==> src/rtl/cond_pkg.sv <==
// Shared types for the condition evaluator and the branch unit.
// Holds the condition-code enum, the {V,N,Z,C} flag struct and the
// evaluator FSM state encoding.
package cond_pkg;

   localparam int unsigned COND_W  = 4;
   localparam int unsigned FLAGS_W = 4;

   // Condition codes, 4-bit encoding shared with the instruction decoder
   typedef enum logic [COND_W-1:0] {
      COND_EQ = 4'd0,
      COND_NE = 4'd1,
      COND_HS = 4'd2,
      COND_LO = 4'd3,
      COND_MI = 4'd4,
      COND_PL = 4'd5,
      COND_VS = 4'd6,
      COND_VC = 4'd7,
      COND_HI = 4'd8,
      COND_LS = 4'd9,
      COND_GE = 4'd10,
      COND_LT = 4'd11,
      COND_GT = 4'd12,
      COND_LE = 4'd13,
      COND_AL = 4'd14,
      COND_NV = 4'd15
   } cond_e;

   // Comparator flags; packing order matches the flags_q port {V,N,Z,C}
   typedef struct packed {
      logic v;
      logic n;
      logic z;
      logic c;
   } flags_t;

   typedef enum logic [1:0] {
      NOFLAGS = 2'd0,
      IDLE    = 2'd1,
      BUSY    = 2'd2
   } state_e;

endpackage : cond_pkg

==> src/rtl/cond_check.sv <==
// Combinational condition-code check against a set of comparator flags.
// Ports:
//   flags  in  flags_t  {v,n,z,c} from a subtract-based compare
//   cond   in  cond_e   condition code to test
//   taken  out 1        1 when the condition holds
module cond_check
   import cond_pkg::*;
(
   input  flags_t flags,
   input  cond_e  cond,
   output logic   taken
);

   // Signed relations derive from N==V (true sign of the difference)
   always_comb begin
      taken = 1'b0;
      case (cond)
         COND_EQ: taken = flags.z;
         COND_NE: taken = ~flags.z;
         COND_HS: taken = flags.c;
         COND_LO: taken = ~flags.c;
         COND_MI: taken = flags.n;
         COND_PL: taken = ~flags.n;
         COND_VS: taken = flags.v;
         COND_VC: taken = ~flags.v;
         COND_HI: taken = flags.c & ~flags.z;
         COND_LS: taken = ~flags.c | flags.z;
         COND_GE: taken = (flags.n == flags.v);
         COND_LT: taken = (flags.n != flags.v);
         COND_GT: taken = ~flags.z & (flags.n == flags.v);
         COND_LE: taken = flags.z | (flags.n != flags.v);
         COND_AL: taken = 1'b1;
         COND_NV: taken = 1'b0;
         default: taken = 1'b0;
      endcase
   end

endmodule : cond_check

==> src/rtl/cond_eval.sv <==
// Condition evaluator: latches comparator flags and answers condition-code
// requests with a registered taken/not-taken decision one cycle later.
// Optional macro COND_STATS_EN adds saturating taken/not-taken counters.
// Parameters:
//   BYPASS  1: a request accepted together with flag_valid uses the incoming
//              flags; 0: it uses the flag register
//   CNT_W   statistics counter width
// Ports:
//   clk, rst                       clock, async active-high reset
//   flag_valid, flag_v/n/z/c       comparator result and its flags
//   req_valid, req_cond, req_ready condition request handshake
//   resp_valid, resp_taken,
//   resp_cond, resp_ready          decision handshake
//   flags_q                        flag register {V,N,Z,C}
//   cnt_taken, cnt_not             statistics (zero without COND_STATS_EN)
module cond_eval
   import cond_pkg::*;
#(
   parameter int unsigned BYPASS = 1,
   parameter int unsigned CNT_W  = 16
) (
   input  logic             clk,
   input  logic             rst,
   input  logic             flag_valid,
   input  logic             flag_v,
   input  logic             flag_n,
   input  logic             flag_z,
   input  logic             flag_c,
   input  logic             req_valid,
   input  logic [3:0]       req_cond,
   output logic             req_ready,
   output logic             resp_valid,
   output logic             resp_taken,
   output logic [3:0]       resp_cond,
   input  logic             resp_ready,
   output logic [3:0]       flags_q,
   output logic [CNT_W-1:0] cnt_taken,
   output logic [CNT_W-1:0] cnt_not
);

   state_e state;
   flags_t flags_r;
   flags_t flags_in;
   flags_t eval_flags;
   logic   accept;
   logic   taken;

   assign flags_in = {flag_v, flag_n, flag_z, flag_c};
   assign flags_q  = flags_r;

   // A pending response frees the slot only if it is drained this cycle
   assign req_ready = (state != NOFLAGS) && (!resp_valid || resp_ready);
   assign accept    = req_valid && req_ready;

   assign eval_flags = ((BYPASS != 0) && flag_valid) ? flags_in : flags_r;

   cond_check u_check (
      .flags (eval_flags),
      .cond  (cond_e'(req_cond)),
      .taken (taken)
   );

   // Control FSM with flag register and response registers
   always_ff @(posedge clk or posedge rst) begin
      if (rst) begin
         state      <= NOFLAGS;
         flags_r    <= '0;
         resp_valid <= 1'b0;
         resp_taken <= 1'b0;
         resp_cond  <= '0;
      end else begin
         if (flag_valid) begin
            flags_r <= flags_in;
         end
         case (state)
            NOFLAGS: begin
               if (flag_valid) begin
                  state <= IDLE;
               end
            end
            IDLE: begin
               if (accept) begin
                  state      <= BUSY;
                  resp_valid <= 1'b1;
                  resp_taken <= taken;
                  resp_cond  <= req_cond;
               end
            end
            BUSY: begin
               // accept implies resp_ready here, so the old response drains
               if (accept) begin
                  resp_taken <= taken;
                  resp_cond  <= req_cond;
               end else if (resp_ready) begin
                  state      <= IDLE;
                  resp_valid <= 1'b0;
               end
            end
            default: begin
               state      <= NOFLAGS;
               resp_valid <= 1'b0;
            end
         endcase
      end
   end

`ifdef COND_STATS_EN
   localparam logic [CNT_W-1:0] CNT_MAX = {CNT_W{1'b1}};

   // Saturating statistics, counted at acceptance
   always_ff @(posedge clk or posedge rst) begin
      if (rst) begin
         cnt_taken <= '0;
         cnt_not   <= '0;
      end else if (accept) begin
         if (taken) begin
            if (cnt_taken != CNT_MAX) begin
               cnt_taken <= cnt_taken + CNT_W'(1);
            end
         end else begin
            if (cnt_not != CNT_MAX) begin
               cnt_not <= cnt_not + CNT_W'(1);
            end
         end
      end
   end
`else
   assign cnt_taken = '0;
   assign cnt_not   = '0;
`endif

endmodule : cond_eval

==> config.mk <==
export PLATFORM = asap7
export DESIGN_NAME = cond_eval
export DESIGN_NICKNAME = d
export VERILOG_FILES = /design/src/rtl/cond_pkg.sv /design/src/rtl/cond_check.sv /design/src/rtl/cond_eval.sv
export SDC_FILE = /design/constraint.sdc
export NUM_CORES = 1
export LEC_CHECK = 0
export BUFFER_PORTS_ARGS = -buffer_cell BUFx4_ASAP7_75t_R
export CAP_MARGIN = 30
export CORE_UTILIZATION = 45
export CORNER = TC
export CTS_CLUSTER_SIZE = 20
export DETAILED_ROUTE_END_ITERATION = 10
export PLACE_DENSITY = 0.85
export SETUP_SLACK_MARGIN = 10.0
export SLEW_MARGIN = 20
export SYNTH_ARGS = -nofsm -noshare
export SYNTH_HDL_FRONTEND = slang
export SYNTH_SLANG_ARGS = --single-unit
export TNS_END_PERCENT = 5
==> constraint.sdc <==
# times in ps, capacitances in fF
create_clock -name clk -period 810 [get_ports clk]
set_input_delay 162 -clock clk [delete_from_list [all_inputs] [get_ports clk]]
set_output_delay 162 -clock clk [all_outputs]
set_load 0.5 [all_outputs]
# Word-level counts from Yosys, hierarchy flattened
# Cells that the tools add are included.
[totals]
output_inout_bits = 43
regBits = 12
[op_classes]
n_reduce_logical = 11
bitwise = 9
eq_ne = 23
n_mux = 11
[ops]
columns = ["cell", "count"]
rows = [
  ["equality test 4 bit (second input constant)", 8],
  ["equality test 4 x 3 -> 1 bit (second input constant)", 4],
  ["case mux 1 bit (16 select lines)", 1],
  ["equality test 4 x 2 -> 1 bit (second input constant)", 2],
  ["two-way mux 2 bit", 4],
  ["!= test 2 bit (second input constant)", 4],
  ["AND reduction 4 bit", 2],
  ["case mux 2 bit (3 select lines)", 1],
  ["NOT 1 bit", 5],
  ["equality test 4 x 1 -> 1 bit (second input constant)", 1],
  ["zero test 4 bit", 1],
  ["two-way mux 4 bit", 1],
  ["two-way mux 1 bit", 3],
  ["case mux 1 bit (3 select lines)", 1],
  ["AND 1 bit", 2],
  ["equality test 2 x 1 -> 1 bit (second input constant)", 1],
  ["equality test 2 bit (second input constant)", 1],
  ["logical AND 1 bit", 2],
  ["zero test 2 bit", 1],
  ["OR 1 bit", 2],
  ["AND reduction 2 bit", 1],
  ["nonzero test 2 bit", 1],
  ["OR reduction 2 bit", 1],
  ["equality test 1 bit", 1],
  ["other kinds (3)", 3],
]

# Logic depth before layout (Yosys ltp)
# Gate-level depths: netlist (run 1).
[logic_depth]
ltp_word = 6
ltp_mapped = 8

# Hierarchy
# From an unflattened synthesis (run 1), not the netlist that was laid out.
[unflattened]
cells_unflattened = 124
hier_area_um2 = 14.099
[modules_own_cells]
columns = ["module", "n_inst", "area_each_um2", "cells_per_inst", "seq_area_each_um2"]
rows = [
  ["cond_eval", 1, 11.110, 96, 4.549],
  ["cond_check", 1, 2.989, 28, 0.000],
]

# Worst setup path after synthesis (run 1)
# Ideal clock, no wire load.
[synth_path]
path_type = "input to register"
start = "in req_cond[3]"
end = "reg resp_taken"
setup_slack_ps = 450.7
stages = 7
arrival_ps = 350.8
setup_ps = 8.5
required_ps = 801.5
cell_sequence = "BUFx3 NAND2x1 OR3x1 AND2x2 AND5x1 OR4x1 AO222x2"
[synth_between]
elab_chain_cells = 2
[synth_lines]
columns = ["element", "line_no", "rtl"]
rows = [
  ["from (decl)", "cond_eval.sv:30", "input logic [3:0] req_cond,"],
  ["equality test 4 bit, or another cell as far along", "cond_check.sv:17", "case (cond)"],
  ["case mux 1 bit (16 select lines) (*)", "cond_check.sv:17", ""],
  ["to (signal assigned)", "cond_eval.sv:85", "resp_taken <= taken;"],
  ["to (signal assigned)", "cond_eval.sv:92", "resp_taken <= taken;"],
  ["to (decl)", "cond_eval.sv:33", "output logic resp_taken,"],
]
# Every way passes the cells marked *; elsewhere a longest branch is shown, timed or not.
# A chain may end at the register's enable or synchronous reset.

# Worst setup path in the final report (run 1)
[layout_path]
start = "in resp_ready"
end = "out req_ready"
[layout_between]
elab_chain_cells = 2
[layout_lines]
columns = ["element", "line_no", "rtl"]
rows = [
  ["from (decl)", "cond_eval.sv:35", "input logic resp_ready,"],
  ["logical OR 1 bit", "cond_eval.sv:52", "assign req_ready = (state != NOFLAGS) && (!resp_valid || resp_ready);"],
  ["logical AND 1 bit", "cond_eval.sv:52", ""],
  ["to (decl)", "cond_eval.sv:31", "output logic req_ready,"],
]
# No other way between the ends.

==> results of run 1 <==
==> state kept, by name, summed over array words and instances, names as in the netlist <==
register	flops
flags_q	4
resp_cond	4
resp_taken	1
resp_valid	1
state	2
==> power by group <==
| group | switching (mW) | internal (mW) | total [mW] |
|---|---|---|---|
| Sequential | 0.00437 | 0.0248 | 0.0292 |
| Clock | 0.00625 | 0.00790 | 0.0141 |
| Combinational | 0.0159 | 0.0233 | 0.0393 |
| Total | 0.0265 | 0.0561 | 0.0827 |
==> how the worst max path moves through the flow <==
| stage | slack, ps | cells after the start | from | endpoint |
|---|---|---|---|---|
| after floorplan | 451 | 7 | req_cond[3] | resp_taken |
| final | 410 | 3 | resp_ready | req_ready |
| after global placement | 410 | 3 | resp_ready | req_ready |
| after detailed placement | 410 | 3 | resp_ready | req_ready |
| after global routing | 409 | 3 | resp_ready | req_ready |
| after CTS | 410 | 3 | resp_ready | req_ready |
==> worst min-delay path, cell delays in order (launching register included) <==
cell         delay [ps]
DFFASRHQNx1          61
NAND2x1              11
OA21x2               16
==> per-layer routing <==
metal	share of wire [%]	routed length, um
M3	43	116
M6	0	0
M4	12	33
M7	0	0
M5	13	34
M2	32	87
==> cells by family after synthesis <==
| family | synth area share (%) |
|---|---|
| compound gates | 21.0 |
| xor+xnor | 3.11 |
| other cells | 0.548 |
| simple gates | 21.8 |
| buf+inv | 25.0 |
| flops | 28.5 |
==> cells in the final DEF, fill, tap and decap left out <==
cell,count
XNOR2x1,1
XNOR2x2,2
DFFASRHQNx1,12
AO22x1,3
BUFx8,1
AOI21x1,3
AOI211x1,1
AO21x1,4
TIELOx1,32
AO21x2,1
OR4x1,1
AND3x1,3
OA31x2,2
INVx1,19
OR2x2,1
AND2x4,2
OA22x2,1
OA21x2,6
AO222x2,1
NOR3x1,2
BUFx2,3
NAND2x1,10
AND4x1,1
OR3x1,5
AND2x2,6
AND5x1,1
OAI21x1,2
OA211x2,2
INVx3,1
AOI22x1,1
BUFx4,23
TIEHIx1,12
NOR2x1,4
==> area by class of cell <==
class / count / area (um^2) / area share [%]
tap: 42 / 1.22 / 6.56
tie: 44 / 1.92 / 10.3
sequential: 12 / 4.55 / 24.4
clock buffer: 4 / 0.394 / 2.11
inverter: 20 / 0.904 / 4.84
multi-input combinational: 66 / 7.32 / 39.2
timing repair buffer: 23 / 2.35 / 12.6
==> stage by stage <==
stage,hold WS [ps],std cells
after global placement,70.9,207
after floorplan,69.0,181
after CTS,70.1,211
final,69.5,211
after detailed placement,70.6,207
after global routing,71.8,211
==> results.py, run 1 <==
metrics = {
    "run": {
        "maxCapViolCount": 0,
    },
    "hold_path": {
        "hold_end": "resp_cond[0]",
        "hp-class": "register to register",
        "hold-path-cell-count": 2,
        "hold_path.startpoint": "resp_cond[0]",
    },
    "sta": {
        "drv_slew": 0,
        "setup_viol_count_final": 0,
        "setup_tns_ps": 0,
        "rsz0062_at_grt": "false",
        "fmax_mhz": 2500,
        "setup_ws_ps": 410,
        "tightest_slew_ps": 101,
        "post-route-min-period_ps": 400,
        "fin_crit_sh_pct": 49.4,
        "hold_viol": 0,
        "slew_headroom_pct": 68.3,
        "skew_ps": 2.66,
    },
    "floorplan": {
        "rows": 21,
        "die_w_um": 7.95,
        "initial_core_util_pct": 47.8,
        "dieArea_um2": 63.3,
        "pin_count": 56,
        "core-area_um2": 33.4,
        "die_h_um": 7.95,
    },
    "yosys": {
        "ys_top_cells_by_area": "DFFASRHQNx1 29%, BUFx2 16%, NAND2x1 5.5%",
        "synthCells": 139,
        "postSynthAreaPerCell_um2": 0.115,
        "synth_ff_type": "DFFASRHQNx1",
        "ys_types": 33,
        "synthArstFlopShare_pct": 100,
        "yosysTopAreaCellShare_pct": 28.5,
        "ys_warn_count": 1,
        "synth-seq-area-share_pct": 28.5,
        "synth.largest_area_cell": "DFFASRHQNx1",
        "yosysMostFrequentCell": "BUFx2",
        "netlist_top_cells_count": "34 x BUFx2, 19 x INVx1, 12 x DFFASRHQNx1",
        "synth_area_um2": 16.0,
        "synth_seq_cells": 12,
    },
    "clocking": {
        "cts_made_buffers": 3,
        "cts_tree": "done",
        "cts_resized": 0,
        "postCtsSetupRepairBufs": 0,
        "insertion_delay_ps": 42,
        "clockBufferDepth": 2,
        "hold_buffers": 0,
        "clk_pin_slew_ps": 24,
        "clock-sinks": 12,
        "cts_root_buf": "BUFx2",
        "cts_max_level": 1,
    },
    "routing": {
        "avgRoutedWirePerCell_um": 1.28,
        "ant_nets": 0,
        "vias": 1071,
        "drt-pass1-iter-count": 2,
        "route.detailed.drc": 0,
        "dr.first_iter.drc_count": 2,
        "vias_per_cell": 5.08,
        "routed_wl_um": 271,
    },
    "critical_path": {
        "cpMaxStageDelayCell": "OA22x2",
        "reg2reg_to": "resp_taken",
        "cp_data_arrival_time_ps": 238,
        "path_common_cell": "BUFx4",
        "r2r_start": "flags_q[3]",
        "cp_slowest_stage_delay_ps": 26,
        "path_cells": "BUFx4, OA22x2, BUFx4",
        "cp_max_fo": 4,
        "cp-end-kind": "output pin",
        "timing.reg2reg.setup_slack_ps": 533,
        "crit_type": "input pin to output pin",
        "r2r_cells": 6,
        "cp_top_family": "buffers and inverters",
        "crit_required_ps": 648,
        "worstSetupStartpointType": "input pin",
        "path_buf_inv": 2,
    },
    "power": {
        "power.total_mw": 0.0827,
        "leakagePower_nw": 12.0,
        "peakVddDrop_mv": 2.06,
        "cellPowerDensity_mw_per_mm2": 4430,
    },
    "run_status": {
        "status": "completed",
    },
    "placement": {
        "place_area_um2": 18.3,
        "routabilityCongestion": 0.483,
        "portBuffers": 23,
        "dp_slack_ps": 410,
        "place_hpwl_um": 228,
    },
    "global_route": {
        "grt_overflow": 0,
        "grtUsagem4_pct": 3.62,
        "grt_pass1_wl_um": 440,
        "grt_busiest_layer": "M3",
        "track_usage_pct": 5.49,
        "grt_max_degree": 13,
        "grt_pass1_vias": 1174,
        "use_m2_pct": 9.13,
        "use_m3_pct": 10.3,
    },
    "cells_and_area": {
        "fin_nets": 183,
        "drive_above_1_share_pct": 30.8,
        "final_core_util_pct": 55.9,
        "syn2layout_area_growth_pct": 17.0,
        "design_area_um2": 18.7,
        "n_fill_cell": 210,
        "n_antenna_cell": 0,
    },
}
No activity file was read; power rests on OpenSTA's default activity.
==> run 2, diff against run 1 <==
--- a/config.mk
+++ b/config.mk
@@ -7,11 +7,11 @@
 export LEC_CHECK = 0
 export BUFFER_PORTS_ARGS = -buffer_cell BUFx4_ASAP7_75t_R
 export CAP_MARGIN = 30
-export CORE_UTILIZATION = 45
+export CORE_UTILIZATION = 44
 export CORNER = TC
 export CTS_CLUSTER_SIZE = 20
 export DETAILED_ROUTE_END_ITERATION = 10
-export PLACE_DENSITY = 0.85
+export PLACE_DENSITY = 0.86
 export SETUP_SLACK_MARGIN = 10.0
 export SLEW_MARGIN = 20
 export SYNTH_ARGS = -nofsm -noshare
==> constraint.sdc (replaced) <==
# times in ps, capacitances in fF
create_clock -name clk -period 360 [get_ports clk]
set_input_delay 72 -clock clk [delete_from_list [all_inputs] [get_ports clk]]
set_output_delay 72 -clock clk [all_outputs]
set_load 0.5 [all_outputs]
==> results.py, run 2 (synthesized netlist as in run 1, its figures left out) <==
metrics = {
    "routing": {
        "avgRoutedWirePerCell_um": 1.25,
        "route.detailed.drc": 0,
        "ant_nets": 0,
        "routed_wl_um": 266,
        "drt-pass1-iter-count": 2,
        "vias_per_cell": 5.01,
        "vias": 1068,
        "dr.first_iter.drc_count": 13,
    },
    "placement": {
        "place_hpwl_um": 219,
        "portBuffers": 23,
        "routabilityCongestion": 0.479,
    },
    "floorplan": {
        "pin_count": 56,
        "core-area_um2": 35.6,
        "initial_core_util_pct": 44.8,
        "die_w_um": 8.02,
        "die_h_um": 8.02,
        "rows": 22,
        "dieArea_um2": 64.3,
    },
    "clocking": {
        "cts_resized": 0,
        "cts_max_level": 1,
        "cts_made_buffers": 3,
        "cts_tree": "done",
        "clock-sinks": 12,
        "insertion_delay_ps": 41,
        "cts_root_buf": "BUFx2",
        "clockBufferDepth": 2,
        "clk_pin_slew_ps": 23,
        "postCtsSetupRepairBufs": 0,
        "hold_buffers": 0,
    },
    "sta": {
        "tightest_slew_ps": 104,
        "fmax_mhz": 3620,
        "drv_slew": 0,
        "fin_crit_sh_pct": 76.8,
        "post-route-min-period_ps": 276,
        "setup_tns_ps": 0,
        "slew_headroom_pct": 67.6,
        "rsz0062_at_grt": "false",
        "hold_viol": 0,
        "skew_ps": 2.41,
        "setup_viol_count_final": 0,
    },
    "power": {
        "leakagePower_nw": 12.0,
        "peakVddDrop_mv": 2.38,
        "cellPowerDensity_mw_per_mm2": 9880,
    },
    "global_route": {
        "grt_pass1_wl_um": 448,
        "grt_pass1_vias": 1094,
        "grt_overflow": 0,
        "track_usage_pct": 5.29,
        "grt_max_degree": 13,
    },
    "critical_path": {
        "crit_type": "register to register",
        "crit_required_ps": 396,
        "worstSetupStartpointType": "register",
        "cp-end-kind": "register",
        "cp_data_arrival_time_ps": 312,
        "cp_max_fo": 4,
    },
    "cells_and_area": {
        "final_common_cell": "TIELOx1",
        "most-common-layout-cells": "32 x TIELOx1, 23 x BUFx4, 19 x INVx1",
        "n_fill_cell": 233,
        "final_core_util_pct": 52.6,
        "fin_nets": 183,
        "syn2layout_area_growth_pct": 17.4,
        "drive_above_1_share_pct": 30.8,
        "n_antenna_cell": 0,
    },
    "run_status": {
        "status": "completed",
    },
    "hold_path": {
        "hp-class": "input pin to asynchronous set/reset pin",
    },
    "run": {
        "maxCapViolCount": 0,
    },
}
## run 2: area by class of cell
type	instances	area [um^2]	area share [%]
flip-flops and latches	12	4.55	24.3
clock buffers	4	0.394	2.10
inverters	20	0.904	4.83
multi-input cells	66	7.32	39.1
well taps	44	1.28	6.85
tie cells	44	1.92	10.3
repair buffers	23	2.35	12.5
## run 2: worst paths after layout
check	start	end	slack [ps]	cells past startpoint
hold / removal	rst	resp_cond[3]	58	2
max in group asynchronous	rst	flags_q[1]	279	2
setup reg to reg	flags_q[3]	resp_taken	84	6
hold reg to reg	resp_cond[2]	resp_cond[2]	70	2
setup / recovery	flags_q[3]	resp_taken	84	6
min in group clk	flag_valid	flags_q[3]	61	2
## run 2: worst max-delay path: stages (launching register included)
cell and delay [ps]:
DFFASRHQNx1 74, XNOR2x2 42, OR3x1 33, AND2x2 22
AND5x1 23, OR4x1 35, AO222x2 42
## run 2: routing by layer
layer	vias to the layer above	GRT usage, %	share of wire (%)	wire, um
M5	0	2.51	7.1	19
M6	0	0	0	0
M1	427	-	-	-
M2	535	11.2	38	101
M7	-	0	0	0
M3	72	9.68	44	116
M4	34	2.77	11	28
## run 2: metrics by stage
stage,total power [mW],hold slack (ps),instances,cell area [um^2],worst slack [ps]
floorplan,0.134,69.0,181,17.8,90.7
global placement,0.155,71.4,209,18.3,70.8
detailed placement,0.156,71.0,209,18.3,69.6
CTS,0.186,58.5,213,18.7,82.9
global route,0.194,59.8,213,18.7,78.2
finish,0.185,58.3,213,18.7,83.7
## run 2: report_power, final
group	total, mW	internal (mW)	leakage, nW	switching, mW
registers	0.0659	0.0559	2.16	0.00994
clock network	0.0312	0.0178	0.443	0.0134
logic	0.0880	0.0525	9.36	0.0354
total	0.185	0.126	12.0	0.0588
==> run 3, diff against run 2 <==
--- a/config.mk
+++ b/config.mk
@@ -5,9 +5,10 @@
 export SDC_FILE = /design/constraint.sdc
 export NUM_CORES = 1
 export LEC_CHECK = 0
+export ABC_AREA = 1
 export BUFFER_PORTS_ARGS = -buffer_cell BUFx4_ASAP7_75t_R
 export CAP_MARGIN = 30
-export CORE_UTILIZATION = 44
+export CORE_UTILIZATION = 45
 export CORNER = TC
 export CTS_CLUSTER_SIZE = 20
 export DETAILED_ROUTE_END_ITERATION = 10
==> constraint.sdc (replaced) <==
# times in ps, capacitances in fF
create_clock -name clk -period 235 [get_ports clk]
set_input_delay 47 -clock clk [delete_from_list [all_inputs] [get_ports clk]]
set_output_delay 47 -clock clk [all_outputs]
set_load 0.5 [all_outputs]
==> results.py, run 3 <==
metrics = {
    "run_status": {
        "status": "finished with violations",
        "violations": "negative setup slack",
    },
    "floorplan": {
        "dieArea_um2": 67.2,
        "die_h_um": 8.20,
        "pin_count": 56,
        "core-area_um2": 36.6,
        "die_w_um": 8.20,
        "initial_core_util_pct": 47.2,
        "rows": 22,
    },
    "clocking": {
        "insertion_delay_ps": 41,
        "clockBufferDepth": 2,
        "cts_max_level": 1,
        "clk_pin_slew_ps": 25,
        "cts_root_buf": "BUFx2",
        "cts_made_buffers": 3,
        "clock-sinks": 12,
        "hold_buffers": 0,
        "cts_tree": "done",
    },
    "critical_path": {
        "worstSetupStartpointType": "register",
        "cp-end-kind": "register",
        "cp_max_fo": 6,
        "path_common_cell": "BUFx6f",
        "cpMaxStageDelayCell": "DFFASRHQNx1",
        "cp_slowest_stage_delay_ps": 74,
        "path_cells": "NAND2x2, OA21x2, BUFx6f, AND3x4, NOR2x2, BUFx6f, NOR2x1, AO21x1",
        "cp_data_arrival_time_ps": 269,
        "crit_type": "register to register",
        "crit_required_ps": 259,
    },
    "cells_and_area": {
        "final_cells": 257,
        "drive_above_1_share_pct": 29.6,
        "seq_area_um2": 4.55,
        "final_common_cell": "TIELOx1",
        "n_fill_cell": 219,
        "n_antenna_cell": 0,
        "multi_input_area_um2": 9.01,
        "most-common-layout-cells": "32 x TIELOx1, 25 x INVx1, 22 x BUFx4",
        "fin_nets": 227,
        "syn2layout_area_growth_pct": 31.6,
    },
    "routing": {
        "wl_m3_um": 147,
        "dr.first_iter.drc_count": 11,
        "wl_m2_um": 111,
        "ant_nets": 0,
        "wl_m4_um": 36,
        "routed_wl_um": 315,
        "vias": 1261,
        "drt-pass1-iter-count": 2,
        "vias_per_cell": 4.91,
        "avgRoutedWirePerCell_um": 1.23,
        "route.detailed.drc": 0,
    },
    "global_route": {
        "grt_max_degree": 13,
        "track_usage_pct": 6.09,
        "grt_pass1_vias": 1264,
        "grt_overflow": 0,
        "grt_pass1_wl_um": 532,
    },
    "yosys": {
        "postSynthAreaPerCell_um2": 0.109,
        "synth-seq-area-share_pct": 26.3,
        "ys_warn_count": 1,
        "yosysMostFrequentCell": "BUFx2",
        "synth_area_um2": 17.3,
        "synth_ff_type": "DFFASRHQNx1",
        "synthArstFlopShare_pct": 100,
        "synthCells": 159,
        "yosysTopAreaCellShare_pct": 26.3,
        "ys_types": 26,
        "synth_seq_cells": 12,
        "ys_top_cells_by_area": "DFFASRHQNx1 26%, BUFx2 14%, NOR2x1 11%",
        "netlist_top_cells_count": "33 x BUFx2, 25 x INVx1, 21 x NOR2x1",
        "synth.largest_area_cell": "DFFASRHQNx1",
    },
    "sta": {
        "post-route-min-period_ps": 245,
        "fin_crit_sh_pct": 104,
        "tightest_slew_ps": 108,
        "hold_viol": 0,
        "slew_headroom_pct": 66.3,
        "setup_tns_ps": -47.2,
        "fmax_mhz": 4080,
        "setup_ws_ps": -10.2,
        "skew_ps": 3.70,
        "rsz0062_at_grt": "true",
        "setup_viol_count_final": 6,
        "drv_slew": 0,
    },
    "power": {
        "peakVddDrop_mv": 5.54,
        "power.total_mw": 0.374,
        "leakagePower_nw": 15.9,
        "cellPowerDensity_mw_per_mm2": 16500,
    },
    "hold_path": {
        "hp-class": "input pin to asynchronous set/reset pin",
    },
    "placement": {
        "dp_cells": 248,
        "portBuffers": 23,
        "routabilityCongestion": 0.479,
        "place_hpwl_um": 265,
        "dp_slack_ps": -15.5,
    },
    "run": {
        "maxCapViolCount": 0,
    },
}
run 3: cell count changes after synthesis, sizes merged, moves of 3 or more:
cell,previous run,this run
AND3,3,7
BUF,39,36
INV,20,25
AOI21,3,6
XNOR2,3,0
NOR2,4,22
OA21,6,2
OAI21,2,12
OR3,5,1
AND2,8,4
AO22,3,0
NAND3,0,3
NAND2,10,15
run 3: worst paths after layout:
path	startpoint	depth (start not counted)	to	slack, ps
max reg2reg	state[0]	8	resp_cond[0]	-10
min reg2reg	resp_valid	1	resp_valid	62
min in group clk	flag_z	3	flags_q[1]	39
min	rst	2	flags_q[1]	34
max in group asynchronous	rst	2	resp_cond[3]	176
max	state[0]	8	resp_cond[0]	-10
run 3: routing by layer:
layer / up-vias / share of wire, % / global-route usage, %
M1: 519 / - / -
M2: 629 / 35 / 12.2
M3: 83 / 47 / 12.2
M4: 30 / 11 / 3.56
M5: 0 / 5.7 / 1.87
M6: 0 / 0 / 0
M7: - / 0 / 0
run 3: area by class of cell:
| class | count | area share (%) |
|---|---|---|
| Timing Repair Buffer | 44 | 19.7 |
| Clock buffer | 4 | 1.73 |
| Tie cell | 44 | 8.46 |
| Tap cell | 44 | 5.64 |
| Inverter | 25 | 4.81 |
| Sequential cell | 12 | 20.0 |
| Multi-Input combinational cell | 84 | 39.6 |
run 3: cell families after synthesis:
family,count (synthesis),synth area share [%]
other,2,0.506
AO/OA/AOI/OAI,27,17.2
XOR/XNOR,1,1.01
AND/OR/NAND/NOR,56,31.7
buffers and inverters,61,23.2
flip-flops,12,26.3
run 3: power breakdown:
group          internal [mW]  leakage, nW  switching [mW]
clock network         0.0272        0.443          0.0205
registers             0.0834         2.06          0.0125
logic                  0.130         13.4           0.100
total                  0.241         15.9           0.133
run 3: metrics by stage:
stage / hold WS (ps) / utilization, % / cell area [um^2]
after floorplan: 50.6 / - / 19.3
after global placement: 62.1 / 58.9 / 21.5
after detailed placement: 62.8 / 58.9 / 21.5
after CTS: 33.1 / 61.8 / 22.6
after global routing: 33.9 / 62.2 / 22.7
final: 33.9 / 62.2 / 22.7
run 3: critical path: cells and delay by family, from the launching register on:
| family | cells | cell delay, ps |
|---|---|---|
| AOI/OAI and AO/OA | 2 | 43 |
| buffers and inverters | 2 | 40 |
| DFF | 1 | 74 |
| and+or+nand+nor | 4 | 69 |
run 3: repair_timing:
item | CTS | global route
pin swaps | 4 | 3
setup buffers | 5 | 0
gates cloned | 0 | 0
resized for setup | 5 | 3
endpoints found under the setup margin | 7 | 8
